## config.mk

```make
export PLATFORM = asap7
export DESIGN_NAME = msk_hpc2_rnd_source_flat
export DESIGN_NICKNAME = d
export VERILOG_FILES = /design/src/rtl/msk_hpc2_rnd_source_if.sv /design/src/rtl/msk_hpc2_rnd_source.sv /design/src/flat_wrapper.sv
export SDC_FILE = /design/constraint.sdc
export NUM_CORES = 1
export LEC_CHECK = 0
export BUFFER_PORTS_ARGS = -buffer_cell BUFx2_ASAP7_75t_R
export CAP_MARGIN = 10
export CORE_MARGIN = 0.5
export CORE_UTILIZATION = 45
export CORNER = WC
export DETAILED_ROUTE_END_ITERATION = 8
export PLACE_DENSITY_LB_ADDON = 0.12
export RECOVER_POWER = 25
export SLEW_MARGIN = 10
export SYNTH_ARGS = -nofsm -noshare
export SYNTH_HDL_FRONTEND = slang
export SYNTH_SLANG_ARGS = --single-unit
```

## constraint.sdc

```tcl
# times in ps, capacitances in fF
create_clock -name clk -period 830 [get_ports clk]
set_clock_uncertainty 10 [all_clocks]
set_input_delay 41.5 -clock clk [delete_from_list [all_inputs] [get_ports clk]]
set_output_delay 41.5 -clock clk [all_outputs]
set_load 5 [all_outputs]
```

## src/rtl/msk_hpc2_rnd_source_if.sv

```systemverilog
// Seed and rnd handshake bundle of the HPC2 randomness source.
// slave = the source itself, master = TRNG/seed provider plus rnd consumer.
interface msk_hpc2_rnd_source_if #(
    parameter int RNDW = 1
);
    logic            seed_valid;
    logic            seed_ready;
    logic [63:0]     seed_in;
    logic            rnd_valid;
    logic            rnd_ready;
    logic [RNDW-1:0] rnd;
    logic            reseed_req;
    logic            fault;

    modport slave (
        input  seed_valid, seed_in, rnd_ready,
        output seed_ready, rnd_valid, rnd, reseed_req, fault
    );

    modport master (
        output seed_valid, seed_in, rnd_ready,
        input  seed_ready, rnd_valid, rnd, reseed_req, fault
    );
endinterface

```

## src/rtl/msk_hpc2_rnd_source.sv

```systemverilog
// Seedable 64-bit LFSR delivering d*(d-1)/2 fresh bits per rnd transfer, with warm-up
// after each seed and a reseed request. MSK_RND_REPEAT_CHECK_EN adds a sticky repeat fault.
//
// state  | meaning
// IDLE   | no valid seed since reset, waiting for seed
// WARMUP | seed loaded, discarding WARMUP_CYCLES advances
// RUN    | rnd offered, advances once per accepted transfer
module msk_hpc2_rnd_source #(
    parameter int d               = 2,
    parameter int WARMUP_CYCLES   = 16,
    parameter int RESEED_INTERVAL = 1024
) (
    input  logic                 clk,
    input  logic                 rst_n,
    msk_hpc2_rnd_source_if.slave bus
);
    localparam int RNDW = d * (d - 1) / 2;
    localparam int WCW  = $clog2(WARMUP_CYCLES + 1);
    localparam int DCW  = $clog2(RESEED_INTERVAL + 1);
    localparam logic [WCW-1:0] WARM_LAST = WCW'(WARMUP_CYCLES - 1);
    localparam logic [DCW-1:0] DEL_MAX   = DCW'(RESEED_INTERVAL);

    typedef enum logic [1:0] {
        ST_IDLE   = 2'd0,
        ST_WARMUP = 2'd1,
        ST_RUN    = 2'd2
    } state_t;

    state_t         state_q, state_d;
    logic [63:0]    lfsr_q, lfsr_d;
    logic [WCW-1:0] warm_cnt_q, warm_cnt_d;
    logic [DCW-1:0] del_cnt_q, del_cnt_d;
    logic [DCW-1:0] del_next;
    logic           rnd_valid_q, rnd_valid_d;
    logic           seed_ready_q, seed_ready_d;
    logic           reseed_req_q, reseed_req_d;
    logic           seed_acc;
    logic           rnd_hs;
    logic [63:0]    seed_load;

`ifdef MSK_RND_REPEAT_CHECK_EN
    logic [RNDW-1:0] last_word_q, last_word_d;
    logic            have_last_q, have_last_d;
    logic [1:0]      rep_cnt_q, rep_cnt_d;
    logic            fault_q, fault_d;
    logic            word_repeat;
`endif

    // RNDW single steps unrolled so a whole fresh word appears per advance
    function automatic logic [63:0] lfsr_advance(input logic [63:0] s);
        logic [63:0] r;
        logic        b;
        r = s;
        for (int i = 0; i < RNDW; i++) begin
            b = r[63] ^ r[62] ^ r[60] ^ r[59];
            r = {r[62:0], b};
        end
        return r;
    endfunction

    assign seed_acc  = bus.seed_valid & seed_ready_q;
    assign rnd_hs    = rnd_valid_q & bus.rnd_ready;
    assign seed_load = (bus.seed_in == 64'h0) ? 64'h1 : bus.seed_in;
    assign del_next  = (del_cnt_q == DEL_MAX) ? DEL_MAX : del_cnt_q + DCW'(1);

    always_comb begin
        state_d      = state_q;
        lfsr_d       = lfsr_q;
        warm_cnt_d   = warm_cnt_q;
        del_cnt_d    = del_cnt_q;
        rnd_valid_d  = rnd_valid_q;
        seed_ready_d = seed_ready_q;
        reseed_req_d = reseed_req_q;
`ifdef MSK_RND_REPEAT_CHECK_EN
        last_word_d  = last_word_q;
        have_last_d  = have_last_q;
        rep_cnt_d    = rep_cnt_q;
        fault_d      = fault_q;
        word_repeat  = have_last_q && (lfsr_q[RNDW-1:0] == last_word_q);
`endif
        // A seed beats a same-cycle rnd transfer; that word is consumed and the
        // delivered count restarts from the new seed anyway.
        if (seed_acc) begin
            state_d      = ST_WARMUP;
            lfsr_d       = seed_load;
            warm_cnt_d   = '0;
            del_cnt_d    = '0;
            rnd_valid_d  = 1'b0;
            seed_ready_d = 1'b0;
            reseed_req_d = 1'b0;
`ifdef MSK_RND_REPEAT_CHECK_EN
            have_last_d  = 1'b0;
            rep_cnt_d    = '0;
            fault_d      = 1'b0;
`endif
        end else begin
            case (state_q)
                ST_IDLE: begin
                end
                ST_WARMUP: begin
                    lfsr_d     = lfsr_advance(lfsr_q);
                    warm_cnt_d = warm_cnt_q + WCW'(1);
                    if (warm_cnt_q == WARM_LAST) begin
                        state_d      = ST_RUN;
                        rnd_valid_d  = 1'b1;
                        seed_ready_d = 1'b1;
                    end
                end
                ST_RUN: begin
                    if (rnd_hs) begin
                        lfsr_d       = lfsr_advance(lfsr_q);
                        del_cnt_d    = del_next;
                        reseed_req_d = (del_next == DEL_MAX);
`ifdef MSK_RND_REPEAT_CHECK_EN
                        last_word_d  = lfsr_q[RNDW-1:0];
                        have_last_d  = 1'b1;
                        rep_cnt_d    = word_repeat ? rep_cnt_q + 2'd1 : 2'd0;
                        if (word_repeat && (rep_cnt_q == 2'd3)) begin
                            fault_d     = 1'b1;
                            rnd_valid_d = 1'b0;
                        end
`endif
                    end
                end
                default: begin
                    state_d      = ST_IDLE;
                    rnd_valid_d  = 1'b0;
                    seed_ready_d = 1'b1;
                end
            endcase
        end
    end

    always_ff @(posedge clk or negedge rst_n) begin
        if (!rst_n) begin
            state_q      <= ST_IDLE;
            lfsr_q       <= 64'h1;
            warm_cnt_q   <= '0;
            del_cnt_q    <= '0;
            rnd_valid_q  <= 1'b0;
            seed_ready_q <= 1'b1;
            reseed_req_q <= 1'b0;
`ifdef MSK_RND_REPEAT_CHECK_EN
            last_word_q  <= '0;
            have_last_q  <= 1'b0;
            rep_cnt_q    <= '0;
            fault_q      <= 1'b0;
`endif
        end else begin
            state_q      <= state_d;
            lfsr_q       <= lfsr_d;
            warm_cnt_q   <= warm_cnt_d;
            del_cnt_q    <= del_cnt_d;
            rnd_valid_q  <= rnd_valid_d;
            seed_ready_q <= seed_ready_d;
            reseed_req_q <= reseed_req_d;
`ifdef MSK_RND_REPEAT_CHECK_EN
            last_word_q  <= last_word_d;
            have_last_q  <= have_last_d;
            rep_cnt_q    <= rep_cnt_d;
            fault_q      <= fault_d;
`endif
        end
    end

    assign bus.rnd        = lfsr_q[RNDW-1:0];
    assign bus.rnd_valid  = rnd_valid_q;
    assign bus.seed_ready = seed_ready_q;
    assign bus.reseed_req = reseed_req_q;
`ifdef MSK_RND_REPEAT_CHECK_EN
    assign bus.fault      = fault_q;
`else
    assign bus.fault      = 1'b0;
`endif

endmodule

```

## src/flat_wrapper.sv

```systemverilog
// flat-port wrapper written by rule: the top's interface ports become plain ports
module msk_hpc2_rnd_source_flat 
#(
    parameter int d               = 2,
    parameter int WARMUP_CYCLES   = 16,
    parameter int RESEED_INTERVAL = 1024
)
  (clk, rst_n, bus_seed_valid, bus_seed_in, bus_rnd_ready, bus_seed_ready, bus_rnd_valid, bus_rnd, bus_reseed_req, bus_fault);
  msk_hpc2_rnd_source_if #(.RNDW(1)) bus_i ();
  input  logic clk;
  input  logic rst_n;
  input wire logic [$bits(bus_i.seed_valid)-1:0] bus_seed_valid;
  input wire logic [$bits(bus_i.seed_in)-1:0] bus_seed_in;
  input wire logic [$bits(bus_i.rnd_ready)-1:0] bus_rnd_ready;
  output wire logic [$bits(bus_i.seed_ready)-1:0] bus_seed_ready;
  output wire logic [$bits(bus_i.rnd_valid)-1:0] bus_rnd_valid;
  output wire logic [$bits(bus_i.rnd)-1:0] bus_rnd;
  output wire logic [$bits(bus_i.reseed_req)-1:0] bus_reseed_req;
  output wire logic [$bits(bus_i.fault)-1:0] bus_fault;
  assign bus_i.seed_valid = bus_seed_valid;
  assign bus_i.seed_in = bus_seed_in;
  assign bus_i.rnd_ready = bus_rnd_ready;
  assign bus_seed_ready = bus_i.seed_ready;
  assign bus_rnd_valid = bus_i.rnd_valid;
  assign bus_rnd = bus_i.rnd;
  assign bus_reseed_req = bus_i.reseed_req;
  assign bus_fault = bus_i.fault;
  msk_hpc2_rnd_source #(.d(d), .WARMUP_CYCLES(WARMUP_CYCLES), .RESEED_INTERVAL(RESEED_INTERVAL)) u_core (.clk(clk), .rst_n(rst_n), .bus(bus_i));
endmodule
```

After elaboration in Yosys (flattened, before gate mapping)

Cells that the tools add are included.

Bits in registers: 85
Bits of input ports: 68
Output and inout port bits: 5
Logic and storage cells: 53

$add $sub $neg: 2
Equal/unequal tests: 8
Mux-type cells: 21
Bitwise gates (word level): 5
Reduce and logical (&&, ||, !) cells: 10

Operators by type and width:

| cell                                                                     | number |
|---|---|
| 64-bit two-way mux                                                       | 3 |
| 64-bit case mux with 2 select lines                                      | 1 |
| 64-bit logical NOT                                                       | 1 |
| 11-bit two-way mux                                                       | 4 |
| 11-bit equality test (second input constant)                             | 2 |
| 11-bit by 1-bit adder with 11-bit output (second input constant)         | 1 |
| 5-bit two-way mux                                                        | 2 |
| 1-bit two-way mux                                                        | 6 |
| 3-bit by 1-bit inequality test with 1-bit output (second input constant) | 2 |
| 2-bit AND reduction                                                      | 3 |
| 2-bit nonzero test                                                       | 3 |
| 5-bit by 1-bit adder with 5-bit output (second input constant)           | 1 |
| 5-bit by 4-bit equality test with 1-bit output (second input constant)   | 1 |
| 2-bit two-way mux                                                        | 2 |
| 1-bit case mux with 2 select lines                                       | 2 |
| 2-bit case mux with 2 select lines                                       | 1 |
| 3-bit nonzero test                                                       | 1 |
| 1-bit bitwise XOR                                                        | 3 |
| 1-bit bitwise AND                                                        | 2 |
| 2-bit by 1-bit equality test with 1-bit output (second input constant)   | 1 |
| 2-bit equality test (second input constant)                              | 1 |
| 2-bit logical NOT                                                        | 1 |
| 2-bit by 1-bit inequality test with 1-bit output (second input constant) | 1 |
| 2-bit OR reduction                                                       | 1 |

Logic depth before layout (Yosys ltp)

Gate-level depths: netlist (run 1).

Depth after elaboration: 6
Gate-level depth with buffers: 7
Depth with buffers taken out: 5

Least setup slack after synthesis (run 1)

Ideal clock, no wire load.

Path type: reg2reg
Start point: register u_core.del_cnt_q[0]
End point: register u_core.del_cnt_q[7]
Library setup time: 35.5 ps
Arrival: 399.4 ps
Data required time: 784.5 ps
Setup slack: 385.1 ps
Stages on the path, launching flop included: 7
Path buffers: 1
Period minus slack after synthesis: 444.9 ps
Cells stage by stage: DFFASRHQNx1 -> BUFx6f -> OR4x2 -> OR4x2 -> OR4x1 -> XNOR2x1 -> NOR2x2

Longest elaborated chain between the ends: 5
Elaborated cells between the ends (all ways): 6
Classes of those cells: add/sub (1); eq/ne (1); mux (4)

Ends and longest elaborated chain:

| what                                                                                    | line                       | RTL |
|---|---|---|
| start, declared                                                                         | msk_hpc2_rnd_source.sv:32  | `logic [DCW-1:0] del_cnt_q, del_cnt_d;` |
| start signal, assigned                                                                  | msk_hpc2_rnd_source.sv:153 | `del_cnt_q <= del_cnt_d;` |
| 11-bit by 1-bit adder with 11-bit output / 11-bit equality test (equally long branches) | msk_hpc2_rnd_source.sv:64  | `assign del_next = (del_cnt_q == DEL_MAX) ? DEL_MAX : del_cnt_q + DCW'(1);` |
| 11-bit two-way mux *                                                                    | msk_hpc2_rnd_source.sv:64  |  |
| 11-bit two-way mux *                                                                    | msk_hpc2_rnd_source.sv:110 | `if (rnd_hs) begin` |
| 11-bit two-way mux *                                                                    | msk_hpc2_rnd_source.sv:97  | `case (state_q)` |
| 11-bit two-way mux *                                                                    | msk_hpc2_rnd_source.sv:83  | `if (seed_acc) begin` |

Every way passes the cells marked *; elsewhere a longest branch is shown, timed or not. The select of a mux whose other input is x is not followed.
A chain may end at the register's enable or synchronous reset.

Final worst setup path (run 1)

Start point: register u_core.seed_ready_q (netlist: u_core.bus.seed_ready)
End point: register u_core.lfsr_q[23]

Longest elaborated chain between the ends: 3
Elaborated cells between the ends (all ways): 5
Classes of those cells: eq/ne (1); mux (1); bitwise (1); reduce/logical (2)

Ends and longest elaborated chain:

| what                                                                                                           | line                       | RTL |
|---|---|---|
| start, declared                                                                                                | msk_hpc2_rnd_source.sv:35  | `logic seed_ready_q, seed_ready_d;` |
| start signal, assigned                                                                                         | msk_hpc2_rnd_source.sv:155 | `seed_ready_q <= seed_ready_d;` |
| 1-bit bitwise AND *                                                                                            | msk_hpc2_rnd_source.sv:61  | `assign seed_acc = bus.seed_valid & seed_ready_q;` |
| 3-bit by 1-bit inequality test with 1-bit output (no source line) / 3-bit nonzero test (equally long branches) | n/a                        |  |
| 2-bit AND reduction (no source line)                                                                           | n/a                        |  |
| end signal, assigned                                                                                           | msk_hpc2_rnd_source.sv:151 | `lfsr_q <= lfsr_d;` |
| end, declared                                                                                                  | msk_hpc2_rnd_source.sv:30  | `logic [63:0] lfsr_q, lfsr_d;` |

Every way passes the cells marked *; elsewhere a longest branch is shown, timed or not.

==> flow_metrics.py, run 1 <==
metrics = {
    "synth": {
        "yosys_register_bits": 84,
        "synthTopCellsByArea": "DFFASRHQNx1 (49%), AOI21x1 (12%), OA211x2 (12%)",
        "yosysMostFrequentCell": "DFFASRHQNx1",
        "async_reset_ff_frac": 1.00,
        "ys.flop_type": "DFFASRHQNx1",
        "synth_top_area_cell": "DFFASRHQNx1",
        "synth_top_area_share": 0.489,
        "synth_cell_types": 30,
        "ys_seq_area_frac": 0.489,
        "yosys-top-cells-count": "DFFASRHQNx1 (84), NAND2x1 (71), AOI21x1 (65), OA211x2 (65), BUFx2 (28)",
        "syn_area_per_cell_um2": 0.160,
        "ys.warnings.count": 1,
        "synth_area_um2": 65.1,
        "synth_cells": 408,
    },
    "pwr": {
        "p_leak_uw": 0.700,
        "sequentialPowerShare": 0.427,
        "irDropWorstVdd_v": 0.00149,
        "fin_total_pwr_uw": 439,
        "internal_power_uw": 277,
        "power_density_nw_per_um2": 5420,
        "comb_power_share": 0.449,
        "pwr-share-clk": 0.124,
        "swShare": 0.367,
        "switchingPower_uw": 161,
    },
    "detailed_routing": {
        "vias": 4820,
        "routedWlPerCell_um": 1.78,
        "drt_pass1_iterations": 4,
        "drc": 0,
        "vias_per_cell": 6.82,
        "postRouteAntennaNets": 0,
        "route.final.wire_length_um": 1260,
        "dr.first_iter.drc_count": 138,
    },
    "global_route": {
        "grt_pass1_vias": 4587,
        "grt-ovfl-total": 0,
        "grt_pass1_wl_um": 2080,
        "grtUsageTotal": 0.0974,
        "grt_max_degree": 81,
    },
    "setup_path": {
        "critPathBufInv": 2,
        "critPathTopFamily": "simple AND/OR/NAND/NOR gates",
        "crit_type": "reg -> reg",
        "r2r_setup_slack_ps": 253,
        "crit_path_max_fanout": 41,
        "critPathSlowestCell": "OR3x1",
        "slowest_delay_ps": 121,
        "setup.worst_path.start": "u_core.bus.seed_ready$_DFFE_PN1P_",
        "required_ps": 882,
        "reg2reg_depth": 6,
        "worstReg2RegEnd": "u_core.lfsr_q[23]$_DFFE_PN0P_",
        "end_kind": "flop",
        "crit_arrival_ps": 629,
        "cp-start-kind": "flop",
        "cp_cell_sequence": "INVx2 -> AND2x2 -> OR3x1 -> BUFx3 -> OA211x2 -> AOI21x1",
        "rr_startpoint": "u_core.bus.seed_ready$_DFFE_PN1P_",
    },
    "sta": {
        "max_freq_mhz": 1730,
        "finalSetupTns_ps": 0,
        "fin_crit_ps": 577,
        "drv_slew": 63,
        "setup_viol": 0,
        "hold_viol": 0,
        "rsz0062_at_grt": "false",
        "slew_headroom": -0.397,
        "finalCritPeriodShare": 0.695,
        "tightest_slew_ps": 447,
    },
    "die": {
        "die_h_um": 13.0,
        "chipWidth_um": 13.0,
        "core_area_um2": 142,
        "initial_core_util": 0.457,
        "dieArea_um2": 170,
        "rows": 44,
        "io_pins": 73,
    },
    "finish": {
        "finish.utilization": 0.568,
        "diodes": 0,
        "stdcell_area_um2": 80.9,
        "areaGrowthSynthToFinish_pct": 24.2,
        "num-nets-final": 683,
        "drive_above_1_share": 0.407,
    },
    "placed_design": {
        "place_area_um2": 74.6,
        "gp_congestion": 0.541,
        "dp_hpwl_um": 836,
        "portBuffers": 71,
    },
    "hold_path": {
        "hp-class": "in -> reg",
        "worstHoldPathCells": 5,
        "hold_end": "u_core.lfsr_q[0]$_DFFE_PN1P_",
        "hp-start": "bus_seed_in[0]",
    },
    "clock_network": {
        "htree_num_levels": 3,
        "insertion_delay_ps": 96,
        "postCtsSetupBuffers": 0,
        "clk_path_buf_depth": 2,
        "path_clk_slew_ps": 39,
        "cts_made_buffers": 9,
        "clock_sinks": 84,
        "root_buffer": "BUFx4",
        "cts_tree": "done",
    },
    "run_status": {
        "status": "finished, violations left",
        "violations": "slew limit",
    },
    "job": {
        "max_cap_violations": 0,
    },
}
==> cell type report <==
type | count | area, µm²
flip-flops and latches | 84 | 31.8
clock buffers | 12 | 1.27
tie cells | 85 | 3.72
multi-input cells | 281 | 30.1
clock inverters | 3 | 0.262
inverters | 9 | 0.437
fillers | 778 | 61.5
repair buffers | 145 | 10.7
well taps | 88 | 2.57
==> per-layer routing <==
| metal | vias to the layer above | GRT usage | routed length (µm) |
|---|---|---|---|
| M1 | 1810 | - | - |
| M2 | 2717 | 0.237 | 509 |
| M3 | 247 | 0.187 | 615 |
| M4 | 46 | 0.0277 | 108 |
| M5 | 0 | 0.0282 | 28 |
| M6 | 0 | 0 | 0 |
| M7 | - | 0 | 0 |
==> sequential cells by signal, summed over array words and instances (netlist names) <==
name	count
u_core.warm_cnt_q	5
u_core.bus.seed_ready	1
u_core.del_cnt_q	11
u_core.bus.reseed_req	1
u_core.state_q	2
u_core.lfsr_q	64
==> cells in the final DEF (no fill, tap or decap), types with 6 or more instances in the layout <==
| cell type | synthesis | layout |
|---|---|---|
| INVx1 | 6 | 6 |
| TIEHIx1 | 1 | 84 |
| AND2x2 | 7 | 7 |
| OR4x1 | 14 | 14 |
| DFFASRHQNx1 | 84 | 84 |
| AOI21x1 | 65 | 65 |
| NAND2x1 | 71 | 71 |
| BUFx4 | 0 | 9 |
| OA211x2 | 65 | 65 |
| OR5x1 | 10 | 10 |
| BUFx2 | 28 | 143 |
| OR3x1 | 6 | 6 |
| AND3x1 | 12 | 12 |
==> worst min-delay path, stage by stage <==
cell      delay, ps
BUFx2            23
BUFx2            30
INVx1            11
OA211x2          32
AOI211x1         13
==> power groups by stage <==
stage	sequential [µW]	combinational, µW	clock, µW
2_1_floorplan	184	176	0
3_3_place_gp	190	191	0
3_5_place_dp	190	193	0
4_1_cts	187	198	55.1
5_1_grt	190	208	58.6
6_report	187	197	54.3
==> timing repair <==
item,CTS,global route
hold buffers,65,1
gates resized for setup,0,0
endpoints found under the hold margin,123,2
==> how the worst max path moves through the flow <==
stage               cells after the start  slack [ps]                         endpoint
finish                                  6         253    u_core.lfsr_q[23]$_DFFE_PN0P_
detailed placement                      6         265    u_core.lfsr_q[19]$_DFFE_PN0P_
floorplan                               6         385  u_core.del_cnt_q[7]$_DFFE_PN0P_
global route                            6         229    u_core.lfsr_q[26]$_DFFE_PN0P_
global placement                        6         275    u_core.lfsr_q[19]$_DFFE_PN0P_
CTS                                     6         261    u_core.lfsr_q[23]$_DFFE_PN0P_
==> stage by stage <==
stage / cells / hold slack [ps] / worst slack, ps
final: 707 / 16.5 / 253
after floorplan: 491 / -11.3 / 385
after detailed placement: 626 / 72.3 / 265
after global routing: 707 / 9.81 / 229
after global placement: 626 / 71.1 / 275
after CTS: 706 / 0.695 / 261
==> logic make-up (layout without fill, tap and decap cells) <==
logic type      Yosys count  in the layout  synth area share
flops                    84             84             0.489
other cells               2             85           0.00134
compound gates          141            141             0.255
simple gates            132            132             0.188
xor+xnor                  8              8            0.0199
buf+inv                  41            169            0.0470
Power figures use the tool's default switching activity.
==> run 2, diff against run 1 <==
==> constraint.sdc (replaced) <==
# times in ps, capacitances in fF
create_clock -name clk -period 460 [get_ports clk]
set_clock_uncertainty 10 [all_clocks]
set_input_delay 23 -clock clk [delete_from_list [all_inputs] [get_ports clk]]
set_output_delay 23 -clock clk [all_outputs]
set_load 5 [all_outputs]
==> run 2 against run 1 <==
Compared with the run above:
- the run still ends with slew limit unresolved
- worst setup slack got worse by 230 ps
- register-to-register slack got worse by 230 ps
- count of clock-buffer cells in the layout increased by 1
- via count increased by 4.3%
- routed wire length increased by 4.4%
- die area unchanged
- combinational power increased by 87%
- utilization increased by 1.6 points
- sequential power increased by 80%
- fmax increased by 31%
- largest power group unchanged
- highest routed layer unchanged
==> flow_metrics.py, run 2 (synthesized netlist as in run 1, its figures left out) <==
metrics = {
    "die": {
        "chipWidth_um": 13.0,
        "initial_core_util": 0.457,
        "dieArea_um2": 170,
        "rows": 44,
        "die_h_um": 13.0,
        "core_area_um2": 142,
        "io_pins": 73,
    },
    "pwr": {
        "pwr-share-clk": 0.124,
        "swShare": 0.363,
        "sequentialPowerShare": 0.419,
        "p_leak_uw": 0.758,
        "power_density_nw_per_um2": 9680,
        "irDropWorstVdd_v": 0.00234,
        "comb_power_share": 0.457,
        "internal_power_uw": 512,
        "switchingPower_uw": 292,
    },
    "finish": {
        "n_fill_cell": 771,
        "areaGrowthSynthToFinish_pct": 27.7,
        "diodes": 0,
        "largest_reg_flops": 64,
        "final_common_cell": "BUFx2",
        "final_cell_mix": "BUFx2 (156), DFFASRHQNx1 (84), TIEHIx1 (84), NAND2x1 (71)",
        "num-nets-final": 706,
        "reg.largest.list": "u_core.lfsr_q (64), u_core.del_cnt_q (11), u_core.warm_cnt_q (5)",
        "drive_above_1_share": 0.427,
        "finalNonFillerCells": 729,
        "finish.utilization": 0.584,
        "top_register": "u_core.lfsr_q",
    },
    "placed_design": {
        "dp_hpwl_um": 888,
        "dpl.cell_count": 642,
        "gp_congestion": 0.538,
        "portBuffers": 71,
    },
    "setup_path": {
        "cp-start-kind": "flop",
        "critPathBufInv": 2,
        "crit_arrival_ps": 491,
        "slowest_delay_ps": 114,
        "critPathTopFamily": "flip-flops",
        "required_ps": 511,
        "critPathSlowestCell": "DFFASRHQNx1",
        "end_kind": "flop",
        "crit_type": "reg -> reg",
        "crit_path_max_fanout": 33,
        "cp_cell_sequence": "BUFx6f -> AND2x2 -> OR3x1 -> BUFx4f -> OA211x2 -> AOI21x1",
    },
    "clock_network": {
        "root_buffer": "BUFx4",
        "clock_sinks": 84,
        "insertion_delay_ps": 93,
        "cts_made_buffers": 9,
        "clk_path_buf_depth": 2,
        "cts_tree": "done",
        "path_clk_slew_ps": 36,
        "htree_num_levels": 3,
    },
    "sta": {
        "hold_viol": 0,
        "finalSetupTns_ps": 0,
        "finalCritPeriodShare": 0.955,
        "rsz0062_at_grt": "false",
        "fin_crit_ps": 439,
        "tightest_slew_ps": 416,
        "worst_hold_slack_ps": 4.71,
        "slew_headroom": -0.300,
        "drv_slew": 60,
        "max_freq_mhz": 2280,
        "setup_viol": 0,
    },
    "global_route": {
        "grt_max_degree": 60,
        "grt_pass1_vias": 4852,
        "grt_pass1_wl_um": 2180,
        "grt-ovfl-total": 0,
        "grtUsageTotal": 0.101,
    },
    "detailed_routing": {
        "route.final.wire_length_um": 1320,
        "vias": 5029,
        "vias_per_cell": 6.90,
        "drc": 0,
        "routedWlPerCell_um": 1.81,
        "postRouteAntennaNets": 0,
        "dr.first_iter.drc_count": 128,
        "drt_pass1_iterations": 4,
    },
    "run_status": {
        "status": "finished, violations left",
        "violations": "slew limit",
    },
    "job": {
        "max_cap_violations": 0,
    },
    "hold_path": {
        "hp-class": "in -> reg",
    },
}
[run 2: cell types whose count changed in the layout (fill, tap and decap cells not counted), sizes merged]
cell / delta
BUF: +24
INV: -2
[run 2: final cells by class]
cell class,count,area (µm²),share of cell area
sequential,84,31.8,0.383
multi-input combinational,281,30.1,0.362
timing repair buffer,168,12.9,0.155
tie,85,3.72,0.0447
tap,88,2.57,0.0309
clock buffer,13,1.47,0.0177
inverter,9,0.437,0.00526
clock inverter,1,0.0729,0.000877
[run 2: worst paths after layout]
| kind | startpoint | endpoint | slack (ps) | cells after the start |
|---|---|---|---|---|
| worst max-delay path | u_core.state_q[1]$_DFFE_PN0P_ | u_core.lfsr_q[13]$_DFFE_PN0P_ | 21 | 6 |
| worst min-delay path | bus_seed_in[17] | u_core.lfsr_q[17]$_DFFE_PN0P_ | 5 | 5 |
| worst max register to register | u_core.state_q[1]$_DFFE_PN0P_ | u_core.lfsr_q[13]$_DFFE_PN0P_ | 21 | 6 |
| worst min register to register | u_core.lfsr_q[48]$_DFFE_PN0P_ | u_core.lfsr_q[48]$_DFFE_PN0P_ | 71 | 1 |
| max in group asynchronous | rst_n | u_core.state_q[1]$_DFFE_PN0P_ | 233 | 5 |
| min in group asynchronous | rst_n | u_core.lfsr_q[0]$_DFFE_PN1P_ | 13 | 5 |
[run 2: repair_timing]
item | in CTS | in global routing
hold endpoints to repair | 133 | 1
setup endpoints to repair | 0 | 32
hold buffers | 70 | 1
setup buffers | 0 | 2
[run 2: worst register-to-register path, stage by stage (launching register included)]
cell and delay (ps):
DFFASRHQNx1 114, BUFx6f 42, AND2x2 33, OR3x1 56
BUFx4f 55, OA211x2 79, AOI21x1 20
[run 2: per-stage QoR]
| step | area [µm²] | power (µW) | setup WS (ps) |
|---|---|---|---|
| floorplan | 68.8 | 649 | 15.1 |
| global placement | 76.3 | 694 | 15.2 |
| detailed placement | 76.3 | 700 | 5.10 |
| CTS | 83.0 | 805 | 2.39 |
| global route | 83.1 | 835 | 7.55 |
| finish | 83.1 | 805 | 20.7 |
[run 2: power groups by stage]
| stage | Sequential [µW] | Clock [µW] | Combinational [µW] |
|---|---|---|---|
| final | 337 | 99.5 | 368 |
| after global routing | 342 | 106 | 387 |
| after CTS | 337 | 101 | 367 |
| after detailed placement | 342 | 0 | 358 |
| after global placement | 341 | 0 | 352 |
| after floorplan | 332 | 0 | 317 |
[run 2: per-layer routing]
metal  vias to the layer above  GRT usage  wire [µm]
M3                         255      0.213        684
M2                        2869      0.232        506
M5                           0     0.0320         33
M1                        1854          -          -
M6                           0          0          0
M4                          51     0.0176         91
M7                           -          0          0
